==> src/rtl/pe_dc_pkg.sv <==
// pe_dc_pkg: shared state encoding, latency counter width and width helper for pe_dc_sched
package pe_dc_pkg;
    localparam int LAT_W = 3;
    typedef enum logic [2:0] {IDLE, LOAD_W, WAIT_W, REQ_WIN, WAIT_WIN, EXEC, EMIT, FIN} pe_dc_state_t;
    function automatic int clog2_min1(input int n);
        return (n < 2) ? 1 : $clog2(n);
    endfunction
endpackage

==> src/rtl/pe_dc_loop_cnt.sv <==
// pe_dc_loop_cnt: nested position counter, column innermost, then row, then kernel
module pe_dc_loop_cnt
    import pe_dc_pkg::*;
#(
    parameter int OW = 4,
    parameter int OH = 4,
    parameter int N_KERNEL = 8,
    parameter int CW = clog2_min1(OW),
    parameter int RW = clog2_min1(OH),
    parameter int KW = clog2_min1(N_KERNEL)
) (
    input  logic          clk,
    input  logic          rst,
    input  logic          clr,
    input  logic          inc,
    output logic [CW-1:0] c,
    output logic [RW-1:0] r,
    output logic [KW-1:0] k,
    output logic          wrap_c,
    output logic          wrap_r,
    output logic          last
);
    logic [CW-1:0] c_q, c_d;
    logic [RW-1:0] r_q, r_d;
    logic [KW-1:0] k_q, k_d;
    always_comb begin
        wrap_c = c_q == CW'(OW - 1);
        wrap_r = r_q == RW'(OH - 1);
        last = wrap_c && wrap_r && (k_q == KW'(N_KERNEL - 1));
        c_d = clr ? '0 : !inc ? c_q : wrap_c ? '0 : c_q + 1'b1;
        r_d = clr ? '0 : !(inc && wrap_c) ? r_q : wrap_r ? '0 : r_q + 1'b1;
        k_d = clr ? '0 : !(inc && wrap_c && wrap_r) ? k_q : last ? '0 : k_q + 1'b1;
    end
    always_ff @(posedge clk) begin
        if (rst) begin
            c_q <= '0;
            r_q <= '0;
            k_q <= '0;
        end else begin
            c_q <= c_d;
            r_q <= r_d;
            k_q <= k_d;
        end
    end
    assign c = c_q;
    assign r = r_q;
    assign k = k_q;
endmodule

==> src/rtl/pe_dc_sched.sv <==
// pe_dc_sched: per-kernel weight load and per-position window/PE/emit sequencer for one binary-conv PE
module pe_dc_sched
    import pe_dc_pkg::*;
#(
    parameter int OH = 4,
    parameter int OW = 4,
    parameter int N_KERNEL = 8,
    parameter int POOL_H = 2,
    parameter int POOL_W = 2,
    parameter int PE_LAT = 1,
    localparam int OUT_WIDTH = POOL_H * POOL_W,
    localparam int PINDEX_WIDTH = clog2_min1(POOL_H * POOL_W),
    localparam int RW = clog2_min1(OH),
    localparam int CW = clog2_min1(OW),
    localparam int KW = clog2_min1(N_KERNEL)
) (
    input  logic                    clk,
    input  logic                    rst,
    input  logic                    start,
    output logic                    busy,
    output logic                    done,
    output logic                    wgt_req,
    output logic [KW-1:0]           wgt_k,
    input  logic                    wgt_valid,
    output logic                    win_req,
    output logic [RW-1:0]           win_row,
    output logic [CW-1:0]           win_col,
    input  logic                    win_valid,
    input  logic [PINDEX_WIDTH-1:0] win_pindex,
    output logic [PINDEX_WIDTH-1:0] pe_pindex,
    output logic                    pe_en,
    input  logic [OUT_WIDTH-1:0]    pe_out,
    output logic                    out_valid,
    input  logic                    out_ready,
    output logic [OUT_WIDTH-1:0]    out_data,
    output logic [KW-1:0]           out_k,
    output logic [RW-1:0]           out_row,
    output logic [CW-1:0]           out_col
);
    pe_dc_state_t state_q, state_d;
    logic busy_q, busy_d;
    logic [PINDEX_WIDTH-1:0] pe_pindex_q, pe_pindex_d;
    logic [LAT_W-1:0] lat_q, lat_d;
    logic [OUT_WIDTH-1:0] out_data_q, out_data_d;
    logic [KW-1:0] out_k_q, out_k_d, k;
    logic [RW-1:0] out_row_q, out_row_d, r;
    logic [CW-1:0] out_col_q, out_col_d, c;
    logic cnt_clr, cnt_inc, wrap_c, wrap_r, last;

    pe_dc_loop_cnt #(
        .OW(OW), .OH(OH), .N_KERNEL(N_KERNEL), .CW(CW), .RW(RW), .KW(KW)
    ) u_cnt (
        .clk(clk), .rst(rst), .clr(cnt_clr), .inc(cnt_inc),
        .c(c), .r(r), .k(k), .wrap_c(wrap_c), .wrap_r(wrap_r), .last(last)
    );

    always_comb begin
        state_d = state_q;
        busy_d = busy_q;
        pe_pindex_d = pe_pindex_q;
        lat_d = lat_q;
        out_data_d = out_data_q;
        out_k_d = out_k_q;
        out_row_d = out_row_q;
        out_col_d = out_col_q;
        cnt_clr = 1'b0;
        cnt_inc = 1'b0;
        case (state_q)
            IDLE: if (start) begin
                state_d = LOAD_W;
                busy_d = 1'b1;
                cnt_clr = 1'b1;
            end
            LOAD_W: state_d = WAIT_W;
            WAIT_W: state_d = wgt_valid ? REQ_WIN : WAIT_W;
            REQ_WIN: state_d = WAIT_WIN;
            WAIT_WIN: if (win_valid) begin
                state_d = EXEC;
                pe_pindex_d = win_pindex;
                lat_d = LAT_W'(PE_LAT);
            end
            // a zero count means pe_out now reflects the window captured at pe_en
            EXEC: if (lat_q == '0) begin
                state_d = EMIT;
                out_data_d = pe_out;
                out_k_d = k;
                out_row_d = r;
                out_col_d = c;
            end else begin
                lat_d = lat_q - 1'b1;
            end
            EMIT: if (out_ready) begin
                cnt_inc = 1'b1;
                state_d = last ? FIN : (wrap_c && wrap_r) ? LOAD_W : REQ_WIN;
            end
            FIN: begin
                state_d = IDLE;
                busy_d = 1'b0;
            end
            default: state_d = IDLE;
        endcase
    end

    always_ff @(posedge clk) begin
        if (rst) begin
            state_q <= IDLE;
            busy_q <= 1'b0;
            pe_pindex_q <= '0;
            lat_q <= '0;
            out_data_q <= '0;
            out_k_q <= '0;
            out_row_q <= '0;
            out_col_q <= '0;
        end else begin
            state_q <= state_d;
            busy_q <= busy_d;
            pe_pindex_q <= pe_pindex_d;
            lat_q <= lat_d;
            out_data_q <= out_data_d;
            out_k_q <= out_k_d;
            out_row_q <= out_row_d;
            out_col_q <= out_col_d;
        end
    end

    assign busy = busy_q;
    assign done = state_q == FIN;
    assign wgt_req = state_q == LOAD_W;
    assign wgt_k = k;
    assign win_req = state_q == REQ_WIN;
    assign win_row = r;
    assign win_col = c;
    assign pe_pindex = pe_pindex_q;
    assign pe_en = (state_q == WAIT_WIN) && win_valid;
    assign out_valid = state_q == EMIT;
    assign out_data = out_data_q;
    assign out_k = out_k_q;
    assign out_row = out_row_q;
    assign out_col = out_col_q;
endmodule

==> config.mk <==
export PLATFORM = asap7
export DESIGN_NAME = pe_dc_sched
export DESIGN_NICKNAME = d
export VERILOG_FILES = /design/src/rtl/pe_dc_pkg.sv /design/src/rtl/pe_dc_loop_cnt.sv /design/src/rtl/pe_dc_sched.sv
export SDC_FILE = /design/constraint.sdc
export NUM_CORES = 1
export LEC_CHECK = 0
export CAP_MARGIN = 25
export CORE_UTILIZATION = 62
export CORNER = BC
export CTS_CLUSTER_SIZE = 25
export DETAILED_ROUTE_END_ITERATION = 6
export DONT_BUFFER_PORTS = 1
export HOLD_SLACK_MARGIN = 12.0
export PLACE_DENSITY_LB_ADDON = 0.15
export SYNTH_ARGS = -nofsm -noshare
export SYNTH_HDL_FRONTEND = slang
export SYNTH_HIERARCHICAL = 1
export SYNTH_MINIMUM_KEEP_SIZE = 0
export SYNTH_SLANG_ARGS = --single-unit
==> constraint.sdc <==
# times in ps, capacitances in fF
create_clock -name clk -period 217 [get_ports clk]
set_input_delay 21.7 -clock clk [delete_from_list [all_inputs] [get_ports clk]]
set_output_delay 21.7 -clock clk [all_outputs]
set_load 1 [all_outputs]
# Word level (Yosys, flattened, before mapping)
# Cells that the tools add are included.
[op_classes]
n_addsub = 4
reduce_logical = 15
mux = 20
eq_ne = 15
[ops]
columns = ["operator", "n"]
rows = [
  ["3-bit 2-to-1 mux", 8],
  ["3-bit one-hot mux with 8 select lines", 1],
  ["3-bit == test, second input constant", 5],
  ["2-bit != test, second input constant", 4],
  ["3-bit by 2-bit == test with 1-bit output, second input constant", 2],
  ["3-bit logical NOT", 2],
  ["1-bit 2-to-1 mux", 6],
  ["2-bit 2-to-1 mux", 3],
  ["3-bit one-hot mux with 2 select lines", 1],
  ["2-bit AND reduction", 3],
  ["1-bit logical AND", 5],
  ["2-bit by 1-bit adder with 2-bit output, second input constant", 2],
  ["2-bit == test, second input constant", 2],
  ["4-bit AND reduction", 1],
  ["2-bit nonzero test", 2],
  ["3-bit by 1-bit adder with 3-bit output, second input constant", 1],
  ["3-bit by 1-bit == test with 1-bit output, second input constant", 1],
  ["3-bit AND reduction", 1],
  ["3-bit by 1-bit subtractor with 3-bit output, second input constant", 1],
  ["2-bit by 1-bit != test with 1-bit output, second input constant", 1],
  ["1-bit one-hot mux with 2 select lines", 1],
  ["2-bit OR reduction", 1],
]
[totals]
register_bits = 27
out_inout_bits = 26
in_bits = 12
elab_cells = 65

# Longest topological paths before layout
# Gate-level depths: netlist of the first run.
[logic_depth]
depth_word = 6
ltp_mapped = 8
ltp_nobuf = 7

# Modules after synthesis
# Netlist of the first run, hierarchy kept.
[by_module_without_submodules]
columns = ["mod", "instances", "area_each_um2", "seq_area_each_um2", "cells_per_inst"]
rows = [
  ["pe_dc_sched", 1, 15.207, 5.832, 121],
  ["pe_dc_loop_cnt", 1, 5.730, 2.041, 44],
]

# Worst setup path after synthesis of the first run
# Ideal clock, no wire load.
[synth_path]
kind = "register to register"
startpoint = "reg state_q[2]"
endpoint = "reg u_cnt.r_q[1], in the netlist u_cnt/r[1]"
period_less_slack_ps = 207.2
path_stages_with_launch = 9
t_required_ps = 209.9
arrival_ps = 200.2
setup_slack_ps = 9.8
n_path_buf = 2
setup_time_ps = 7.1
cell_sequence = "DFFHQNx1 > BUFx3 > INVx1 > AND3x1 > AND2x2 > BUFx3 > INVx1 > OR3x4 > AO21x2"
[synth_between]
elab_chain_len = 3
word_cells_on_any_way = 6
classes_between = "eq/ne: 1; mux: 2; reduce/logical: 3"
[synth_rtl]
columns = ["item", "line", "source"]
rows = [
  ["start: declaration", "pe_dc_sched.sv:40", "pe_dc_state_t state_q, state_d;"],
  ["start signal: assignment", "pe_dc_sched.sv:115", "state_q <= state_d;"],
  ["3-bit == test", "-", ""],
  ["via out_valid", "pe_dc_sched.sv:33", "output logic out_valid,"],
  ["1-bit 2-to-1 mux", "pe_dc_sched.sv:68", "case (state_q)"],
  ["via cnt_inc", "pe_dc_sched.sv:48", "logic cnt_clr, cnt_inc, wrap_c, wrap_r, last;"],
  ["1-bit logical AND", "pe_dc_loop_cnt.sv:31", "r_d = clr ? '0 : !(inc && wrap_c) ? r_q : wrap_r ? '0 : r_q + 1'b1;"],
  ["end signal: assignment", "pe_dc_loop_cnt.sv:41", "r_q <= r_d;"],
  ["end: declaration", "pe_dc_loop_cnt.sv:24", "logic [RW-1:0] r_q, r_d;"],
]
# The timed path passes the listed nets, and every way through them passes these cells.
# A chain may end at the register's enable or synchronous reset.

# Worst setup path after layout of the first run
[layout_path]
startpoint = "reg state_q[1]"
endpoint = "reg u_cnt.r_q[1], in the netlist u_cnt/r[1]"
[layout_between]
elab_chain_len = 3
word_cells_on_any_way = 6
classes_between = "eq/ne: 1; mux: 2; reduce/logical: 3"
[layout_rtl]
columns = ["item", "line"]
rows = [
  ["3-bit == test", "pe_dc_sched.sv:68"],
  ["1-bit 2-to-1 mux", "pe_dc_sched.sv:68"],
  ["via cnt_inc", "pe_dc_sched.sv:48"],
  ["1-bit logical AND", "pe_dc_loop_cnt.sv:31"],
]
# The timed path passes the listed nets, and every way through them passes these cells.

==> impl_metrics.py, run 1 <==
metrics = {
    "cells_and_area": {
        "area_growth_pct": 10.6,
        "seqCellArea_sq_um": 7.87,
        "nFillCells": 178,
        "multi_input_area_sq_um": 10.3,
        "layout.nets": 197,
        "n_antenna_cell": 0,
        "final_layout_size_suffix_gt1_share_pct": 37.5,
    },
    "critical_path": {
        "crit_arrival_ps": 226,
        "crit_path_end_kind": "flip-flop",
        "r2r_end": "u_cnt/r[1]",
        "critPathMaxStageDelay_ps": 53,
        "critPathMaxFanout": 8,
        "r2r_slack_ps": 28,
        "crit_required_ps": 255,
        "critPathBufInv": 2,
        "crit_cells": 6,
        "crit_path_cell_trace": "INVx6 > AND3x1 > AND2x2 > INVx1 > OR3x4 > AO21x2",
        "slowest_stage": "DFFHQNx1",
        "crit_end": "u_cnt/r[1]",
        "r2r_cells": 6,
        "reg2reg_from": "state_q[1]",
        "critical_path_class": "reg -> reg",
        "cp_top_family": "simple AND/OR/NAND/NOR gates",
        "critPathLaunch": "state_q[1]",
        "cp-start-kind": "flip-flop",
    },
    "die": {
        "fp.dieArea_sq_um": 61.0,
        "die_h_um": 7.81,
        "core_area_sq_um": 32.8,
        "ios": 38,
        "std_cell_rows": 21,
        "die_x_um": 7.81,
        "start_util_pct": 63.9,
    },
    "timing": {
        "setup_violations": 0,
        "fin_tns_setup_ps": 0,
        "fin_hold_ws_ps": 15.2,
        "rsz0062_at_grt": "false",
        "fin_crit_ps": 189,
        "finalCritPeriodShare_pct": 86.9,
        "final-hold-violation-count": 0,
        "fmax_mhz": 5300,
        "worst_slack_ps": 28.3,
        "worst_slew_pin_slew_ps": 73.7,
        "finClkSkew_ps": 2.99,
        "slew_headroom_pct": 77.0,
        "drv_slew": 0,
    },
    "worst_hold_path": {
        "min_path_type": "in -> reg",
    },
    "clock_tree": {
        "clockRootBuffer": "BUFx2",
        "cts_max_level": 1,
        "cts_tree": "done",
        "clock-sinks": 27,
        "cts.reportedPaths.clkPinSlew_ps": 30,
        "cts_buffers": 3,
        "cts_hold_repair.buffers": 17,
        "clk_latency_ps": 36,
        "cts_setup_buffers": 0,
        "cts-resized-gates": 0,
        "clockBufferDepth": 2,
    },
    "yosys": {
        "synthTopCellsByArea": "DFFHQNx1 38%, OA211x2 11%, NAND2x1 7.1%",
        "synth_area_sq_um": 20.9,
        "syn_nets": 177,
        "yosysTopAreaCellShare_pct": 37.6,
        "synth_top_area_cell": "DFFHQNx1",
        "synth.distinct_cells": 32,
        "ys_ff_latch": 27,
        "postSynthAreaPerCell_sq_um": 0.127,
        "synth-seq-area-share_pct": 37.6,
        "ys_warn_count": 33,
        "syn_inst": 165,
    },
    "power": {
        "p_leak_nw": 14.3,
        "ir_worst_vdd_uv": 10200,
        "power.density_nw_per_um2": 18300,
        "power_mw": 0.423,
    },
    "global_routing": {
        "grt-ovfl-total": 0,
        "grtUsageTotal_pct": 7.51,
        "grt_pass1_wl_um": 604,
        "grt_max_degree": 26,
        "grt_pass1_vias": 1446,
    },
    "job": {
        "max_cap_viol_count": 0,
    },
    "route": {
        "vias": 1514,
        "drtAntennaViolNets": 0,
        "drc_errors": 0,
        "drt_iter0_drc": 30,
        "drt-pass1-iter-count": 3,
        "wl_um": 369,
        "via_per_inst": 6.70,
        "avgRoutedWirePerCell_um": 1.63,
    },
    "place": {
        "dp_slack_ps": 30.2,
        "gp_congestion": 0.497,
        "port_buffers": 0,
        "hpwl_um": 275,
    },
    "run_status": {
        "status": "finished clean",
    },
}
where the power goes:
part	switching, mW	internal, mW	leakage (nW)
sequential	0.0130	0.208	4.44
combinational	0.0676	0.0566	9.72
clock	0.0525	0.0248	0.174
stage by stage:
step	area, sq um	instances	utilization (%)
2_1_floorplan	20.9	165	-
3_3_place_gp	21.5	204	65.8
5_1_grt	23.2	226	70.7
4_1_cts	23.1	225	70.4
6_report	23.2	226	70.7
3_5_place_dp	21.5	204	65.8
how the worst min path moves through the flow:
stage               from          end  slack [ps]  cells past startpoint
2_1_floorplan        rst     lat_q[2]          17                      1
5_1_grt        pe_out[3]  out_data[3]          13                      3
3_3_place_gp         rst     lat_q[2]          18                      1
3_5_place_dp         rst     lat_q[2]          18                      1
6_report           start   state_q[1]          15                      3
4_1_cts            start         busy          12                      3
tightest hold or removal path, stage by stage:
cell	delay, ps
OA21x2	14
OAI21x1	7
OA221x2	22
routing by layer:
metal | global-route usage [%] | wire (um)
M3 | 15.3 | 177
M7 | 0 | 0
M2 | 16.5 | 130
M6 | 0 | 0
M5 | 2.59 | 22
M4 | 2.36 | 39
flip-flops by register name (all words and copies together), names as in the netlist:
signal     count
out_col        2
pe_pindex      2
u_cnt/k        3
state_q        3
out_data       4
lat_q          3
out_row        2
u_cnt/c        2
out_k          3
busy           1
u_cnt/r        2
cells by family (layout without fill, tap and decap cells):
| group | after synthesis | after routing | synth area share, % |
|---|---|---|---|
| AOI/OAI and AO/OA | 41 | 41 | 24.9 |
| buffers and inverters | 42 | 61 | 13.2 |
| DFF | 27 | 27 | 37.6 |
| and+or+nand+nor | 55 | 55 | 24.4 |
Yosys cell counts, drive strengths merged:
library cell  count
OA31              1
AND3              7
AOI221            1
OAI21             2
DFFHQN           27
BUF               9
AOI211            2
NOR2              5
INV              33
OR2               7
OR3               8
AND5              2
AND2              2
NAND2            17
OAI22             1
AO31              2
OA21              5
OR4               2
OR5               2
NOR3              1
OA211            19
OA221             1
AND4              2
AO21              7
cell usage in the layout, fill, tap and decap left out, types with 2 or more instances in the layout:
cell type	instances
AOI211x1	2
AND5x1	2
BUFx2	22
OR4x1	2
AND3x1	7
AND4x1	2
AO31x2	2
OR5x1	2
AND2x2	2
OR3x1	7
OAI21x1	2
OA21x2	5
OA211x2	19
NOR2x1	5
DFFHQNx1	27
AO21x1	6
NAND2x1	17
INVx1	31
BUFx3	6
OR2x2	7
area by class of cell:
type                       instances  share of cell area (%)
inverter                          33                    6.99
tap                               42                    5.29
sequential                        27                    34.0
multi-input combinational         96                    44.5
timing repair buffer              24                    7.93
clock buffer                       4                    1.26
Note: power is estimated with default switching activity, not from simulation.
==> run 2, diff against run 1 <==
--- a/config.mk
+++ b/config.mk
@@ -6,15 +6,15 @@
 export NUM_CORES = 1
 export LEC_CHECK = 0
 export CAP_MARGIN = 25
-export CORE_UTILIZATION = 62
+export CORE_UTILIZATION = 61
 export CORNER = BC
 export CTS_CLUSTER_SIZE = 25
 export DETAILED_ROUTE_END_ITERATION = 6
 export DONT_BUFFER_PORTS = 1
+export GPL_ROUTABILITY_DRIVEN = 0
+export GPL_TIMING_DRIVEN = 0
 export HOLD_SLACK_MARGIN = 12.0
 export PLACE_DENSITY_LB_ADDON = 0.15
 export SYNTH_ARGS = -nofsm -noshare
 export SYNTH_HDL_FRONTEND = slang
-export SYNTH_HIERARCHICAL = 1
-export SYNTH_MINIMUM_KEEP_SIZE = 0
 export SYNTH_SLANG_ARGS = --single-unit
==> run 2 against run 1 <==
  * Core utilization up 0.95 points
  * First-iteration DRC count stayed put
  * Synthesized cell count decreased by 6.7%
  * Largest power group unchanged
  * Clock power grew 38%
  * Sequential power shrank 9.5%
  * Non-clock buffer count decreased by 7
  * Die area is 6.0% lower
  * Largest cell class unchanged
  * Clock-buffer cell count did not move
==> impl_metrics.py, run 2 <==
metrics = {
    "run_status": {
        "status": "finished clean",
    },
    "route": {
        "vias": 1341,
        "wl_m2_um": 122,
        "avgRoutedWirePerCell_um": 1.64,
        "wl_m4_um": 33,
        "dr_wl_m3_um": 172,
        "wl_um": 342,
        "drtAntennaViolNets": 0,
        "via_per_inst": 6.45,
        "drt_iter0_drc": 30,
        "drt-pass1-iter-count": 3,
        "routed.top_layer": "M5",
        "drc_errors": 0,
    },
    "critical_path": {
        "critPathMaxFanout": 10,
        "r2r_slack_ps": 24,
        "crit_path_end_kind": "output port",
        "critPathMaxStageDelay_ps": 48,
        "crit_end": "pe_en",
        "crit_path_cell_trace": "BUFx2 > INVx1 > NAND2x1 > NOR2x1",
        "crit_cells": 4,
        "slowest_stage": "DFFHQNx1",
        "r2r_end": "u_cnt.k[2]",
        "reg2reg_from": "u_cnt.c[1]",
        "critPathBufInv": 2,
        "crit_arrival_ps": 176,
        "r2r_cells": 5,
        "crit_required_ps": 195,
        "cp-start-kind": "flip-flop",
        "critical_path_class": "reg -> out",
        "cp_top_family": "buffers and inverters",
        "critPathLaunch": "state_q[2]",
    },
    "yosys": {
        "synth.distinct_cells": 23,
        "synth_top_area_cell": "DFFHQNx1",
        "yosysTopAreaCellShare_pct": 41.5,
        "postSynthAreaPerCell_sq_um": 0.123,
        "synth-seq-area-share_pct": 41.5,
        "yosysMostFrequentCell": "INVx1",
        "syn_nets": 166,
        "syn_inst": 154,
        "ys_warn_count": 1,
        "synthTopCellsByArea": "DFFHQNx1 42%, OA211x2 9.2%, INVx1 7.2%",
        "synth_common_cells": "31 x INVx1, 27 x DFFHQNx1, 15 x OA211x2",
        "async_flop_share_pct": 0,
        "ys_ff_latch": 27,
        "synth_area_sq_um": 19.0,
        "synth_ff_type": "DFFHQNx1",
    },
    "timing": {
        "worst_slack_ps": 19.4,
        "drv_slew": 0,
        "rsz0062_at_grt": "false",
        "worst_slew_pin_slew_ps": 68.0,
        "fin_hold_ws_ps": 14.4,
        "final-hold-violation-count": 0,
        "fin_tns_setup_ps": 0,
        "setup_violations": 0,
        "fin_crit_ps": 198,
        "slew_headroom_pct": 78.7,
        "finClkSkew_ps": 4.06,
        "fmax_mhz": 5060,
        "finalCritPeriodShare_pct": 91.1,
    },
    "clock_tree": {
        "clockBufferDepth": 2,
        "cts_tree": "done",
        "cts_buffers": 3,
        "clock-sinks": 27,
        "clk_latency_ps": 38,
        "cts_setup_buffers": 0,
        "cts_hold_repair.buffers": 10,
        "cts.reportedPaths.clkPinSlew_ps": 34,
        "cts_max_level": 1,
        "cts-resized-gates": 0,
        "clockRootBuffer": "BUFx2",
    },
    "cells_and_area": {
        "mostFrequentLayoutCell": "INVx1",
        "mostFrequentLayoutCells": "31 x INVx1, 27 x DFFHQNx1, 20 x BUFx2, 15 x OA211x2, 12 x NAND2x1",
        "final_layout_size_suffix_gt1_share_pct": 33.3,
        "layout.nets": 181,
        "area_growth_pct": 12.4,
        "n_antenna_cell": 0,
        "finalNonFillerCells": 208,
        "largest_reg_flops": 4,
    },
    "worst_hold_path": {
        "min_path_type": "in -> reg",
    },
    "die": {
        "std_cell_rows": 20,
        "die_x_um": 7.57,
        "core_area_sq_um": 29.7,
        "die_h_um": 7.57,
        "ios": 38,
        "fp.dieArea_sq_um": 57.4,
        "start_util_pct": 63.7,
    },
    "global_routing": {
        "grt_pass1_wl_um": 570,
        "grt-ovfl-total": 0,
        "grt_max_degree": 16,
        "grt_pass1_vias": 1319,
        "grtUsageTotal_pct": 7.48,
    },
    "place": {
        "port_buffers": 0,
        "dp_slack_ps": 21.2,
        "hpwl_um": 268,
        "dp_cells": 194,
    },
    "power": {
        "p_leak_nw": 13.5,
        "power.density_nw_per_um2": 17300,
        "ir_worst_vdd_uv": 10300,
    },
    "job": {
        "max_cap_viol_count": 0,
    },
}
## run 2: cell types whose count changed in the layout (fill, tap and decap cells not counted), moves of 2 or more
cell and delta:
OA21x2 +2, AO31x2 -2, OA211x2 -4, AOI21x1 +2
BUFx2 -2, AND2x2 +2, NAND2x1 -5, AO21x1 -3
BUFx3 -6, XNOR2x2 +2, AND3x1 +3
## run 2: worst min path at each step
stage | slack (ps) | depth (start not counted) | start | endpoint
detailed placement | 37 | 2 | out_ready | u_cnt.c[0]
CTS | 14 | 4 | out_ready | u_cnt.c[1]
finish | 14 | 4 | out_ready | u_cnt.c[1]
global placement | 37 | 1 | lat_q[2] | lat_q[2]
floorplan | 35 | 2 | rst | state_q[1]
global route | 16 | 4 | out_ready | u_cnt.c[1]
## run 2: stage by stage
step | total power, mW | area, sq um | util [%]
6_report | 0.368 | 21.3 | 71.6
3_3_place_gp | 0.264 | 20.1 | 67.6
5_1_grt | 0.376 | 21.3 | 71.6
3_5_place_dp | 0.265 | 20.1 | 67.6
2_1_floorplan | 0.259 | 19.0 | -
4_1_cts | 0.370 | 21.3 | 71.6
## run 2: cell families (layout without fill, tap and decap cells)
group | Yosys count | after routing | share of synthesized area (%)
DFF | 27 | 27 | 41.5
xor gates and xnor gates | 3 | 3 | 2.62
AOI/OAI and AO/OA | 34 | 34 | 20.8
and+or+nand+nor | 52 | 52 | 25.2
buffers and inverters | 38 | 52 | 9.85
## run 2: power breakdown
part	switching [mW]	internal, mW
Combinational	0.0335	0.0277
Clock	0.0565	0.0505
Sequential	0.00407	0.196
Total	0.0941	0.274
## run 2: metal layers
layer	up-vias	GRT usage, %
M1	539	-
M2	708	15.6
M3	73	15.9
M4	21	2.42
M5	0	2.40
M6	0	0
M7	-	0
## run 2: final cells by class
| type | instances | area (sq um) |
|---|---|---|
| sequential | 27 | 7.87 |
| fill | 162 | 8.44 |
| buffer | 7 | 0.510 |
| timing repair buffer | 10 | 0.729 |
| tap | 40 | 1.17 |
| inverter | 31 | 1.36 |
| clock buffer | 4 | 0.452 |
| multi-input combinational | 89 | 9.21 |
## run 2: worst reg2reg max path, stage delays in order, from the launching register on
cell and delay [ps]:
DFFHQNx1 53, OR4x1 36, OR5x1 47, OR3x1 28, XNOR2x1 11, AND2x4 15
==> run 3, diff against run 2 <==
--- a/config.mk
+++ b/config.mk
@@ -14,7 +14,7 @@
 export GPL_ROUTABILITY_DRIVEN = 0
 export GPL_TIMING_DRIVEN = 0
 export HOLD_SLACK_MARGIN = 12.0
-export PLACE_DENSITY_LB_ADDON = 0.15
+export PLACE_DENSITY = 0.79
 export SYNTH_ARGS = -nofsm -noshare
 export SYNTH_HDL_FRONTEND = slang
 export SYNTH_SLANG_ARGS = --single-unit
==> run 3 against run 2 <==
  * Non-clock buffer count did not move
  * Clock skew shrank 0.32 ps
  * Combinational power grew 0.7%
  * Register-to-register slack about the same
  * Worst hold slack improved by 0.31 ps
  * Global-route usage rose by 0.16 points
  * Flip-flop and latch count unchanged
  * Critical path type unchanged
==> impl_metrics.py, run 3 (synthesis gave the netlist of run 2 again) <==
metrics = {
    "run_status": {
        "status": "finished clean",
    },
    "clock_tree": {
        "clock-sinks": 27,
        "cts_setup_buffers": 0,
        "clockRootBuffer": "BUFx2",
        "cts_tree": "done",
        "cts-resized-gates": 0,
        "clockBufferDepth": 2,
        "cts.reportedPaths.clkPinSlew_ps": 34,
        "cts_buffers": 3,
        "clk_latency_ps": 38,
        "cts_max_level": 1,
    },
    "power": {
        "power.density_nw_per_um2": 17300,
        "ir_worst_vdd_uv": 10300,
        "p_leak_nw": 13.5,
    },
    "timing": {
        "final-hold-violation-count": 0,
        "fin_tns_setup_ps": 0,
        "slew_headroom_pct": 77.9,
        "finClkSkew_ps": 3.74,
        "finalCritPeriodShare_pct": 91.6,
        "drv_slew": 0,
        "setup_violations": 0,
        "fmax_mhz": 5030,
        "worst_slack_ps": 18.3,
        "rsz0062_at_grt": "false",
        "fin_crit_ps": 199,
        "worst_slew_pin_slew_ps": 70.7,
    },
    "critical_path": {
        "crit_path_cell_trace": "BUFx2 > INVx1 > NAND2x1 > NOR2x1",
        "critPathMaxStageDelay_ps": 48,
        "crit_arrival_ps": 177,
        "crit_path_end_kind": "output port",
        "cp-start-kind": "flip-flop",
        "critPathMaxFanout": 10,
        "reg2reg_from": "u_cnt.c[1]",
        "slowest_stage": "DFFHQNx1",
        "critical_path_class": "reg -> out",
        "critPathLaunch": "state_q[2]",
        "crit_required_ps": 195,
    },
    "cells_and_area": {
        "layout.nets": 181,
        "mostFrequentLayoutCells": "31 x INVx1, 27 x DFFHQNx1, 20 x BUFx2, 15 x OA211x2, 12 x NAND2x1",
        "largest_reg_flops": 4,
        "final_layout_size_suffix_gt1_share_pct": 33.3,
        "n_antenna_cell": 0,
        "mostFrequentLayoutCell": "INVx1",
        "area_growth_pct": 12.4,
    },
    "die": {
        "fp.dieArea_sq_um": 57.4,
        "die_h_um": 7.57,
        "core_area_sq_um": 29.7,
        "ios": 38,
        "std_cell_rows": 20,
        "die_x_um": 7.57,
        "start_util_pct": 63.7,
    },
    "place": {
        "port_buffers": 0,
        "dp_slack_ps": 21.1,
        "hpwl_um": 270,
    },
    "route": {
        "drt-pass1-iter-count": 2,
        "wl_um": 351,
        "drtAntennaViolNets": 0,
        "vias": 1372,
        "drt_iter0_drc": 31,
        "drc_errors": 0,
        "avgRoutedWirePerCell_um": 1.69,
        "via_per_inst": 6.60,
    },
    "global_routing": {
        "grt_pass1_vias": 1363,
        "grtUsageTotal_pct": 7.64,
        "grt-ovfl-total": 0,
        "grt_pass1_wl_um": 577,
        "grt_max_degree": 16,
    },
    "job": {
        "max_cap_viol_count": 0,
    },
    "worst_hold_path": {
        "min_path_type": "in -> reg",
        "holdCritStartpoint": "out_ready",
    },
}
[run 3: cell counts in the layout (fill, tap and decap cells not counted)]
No cell type changed its count.
[run 3: worst max-delay path: cells and delay by family (launching register included)]
kind          cells  cell delay [ps]
buf+inv           2               51
simple gates      2               38
flops             1               48
[run 3: stage by stage]
step                instance area [sq um]  util [%]  std cells  hold slack, ps  total power [mW]
global route                         21.3      71.6        208            15.4             0.375
global placement                     20.1      67.6        194            37.1             0.264
detailed placement                   20.1      67.6        194            37.1             0.265
floorplan                            19.0         -        154            35.2             0.259
finish                               21.3      71.6        208            14.8             0.369
CTS                                  21.3      71.6        208            14.1             0.369
[run 3: routing by layer]
layer | track usage, % | wire, um
M7 | 0 | 0
M6 | 0 | 0
M5 | 2.69 | 17
M4 | 2.57 | 39
M3 | 16.6 | 176
M2 | 15.2 | 117
[run 3: path summary, 6_finish.rpt]
check	end	slack (ps)	depth (start not counted)
max	pe_en	18	4
min reg2reg	lat_q[2]	39	1
min	u_cnt.c[1]	15	4
max reg2reg	u_cnt.k[2]	23	5
[run 3: repair_timing]
item / CTS / global route
hold buffers: 10 / 0
endpoints found under the hold margin: 11 / 0
setup endpoints to repair: 0 / 0
[run 3: power breakdown]
group	internal, mW	leakage (nW)	switching, mW
Clock	0.0505	0.359	0.0568
Sequential	0.196	4.44	0.00408
Combinational	0.0277	8.70	0.0339
Total	0.274	13.5	0.0948
[run 3: area by class of cell]
cell class	count	area, sq um
inverters	31	1.36
flip-flops and latches	27	7.87
fillers	171	8.44
multi-input cells	89	9.21
repair buffers	10	0.729
well taps	40	1.17
plain buffers	7	0.510
clock buffers	4	0.452
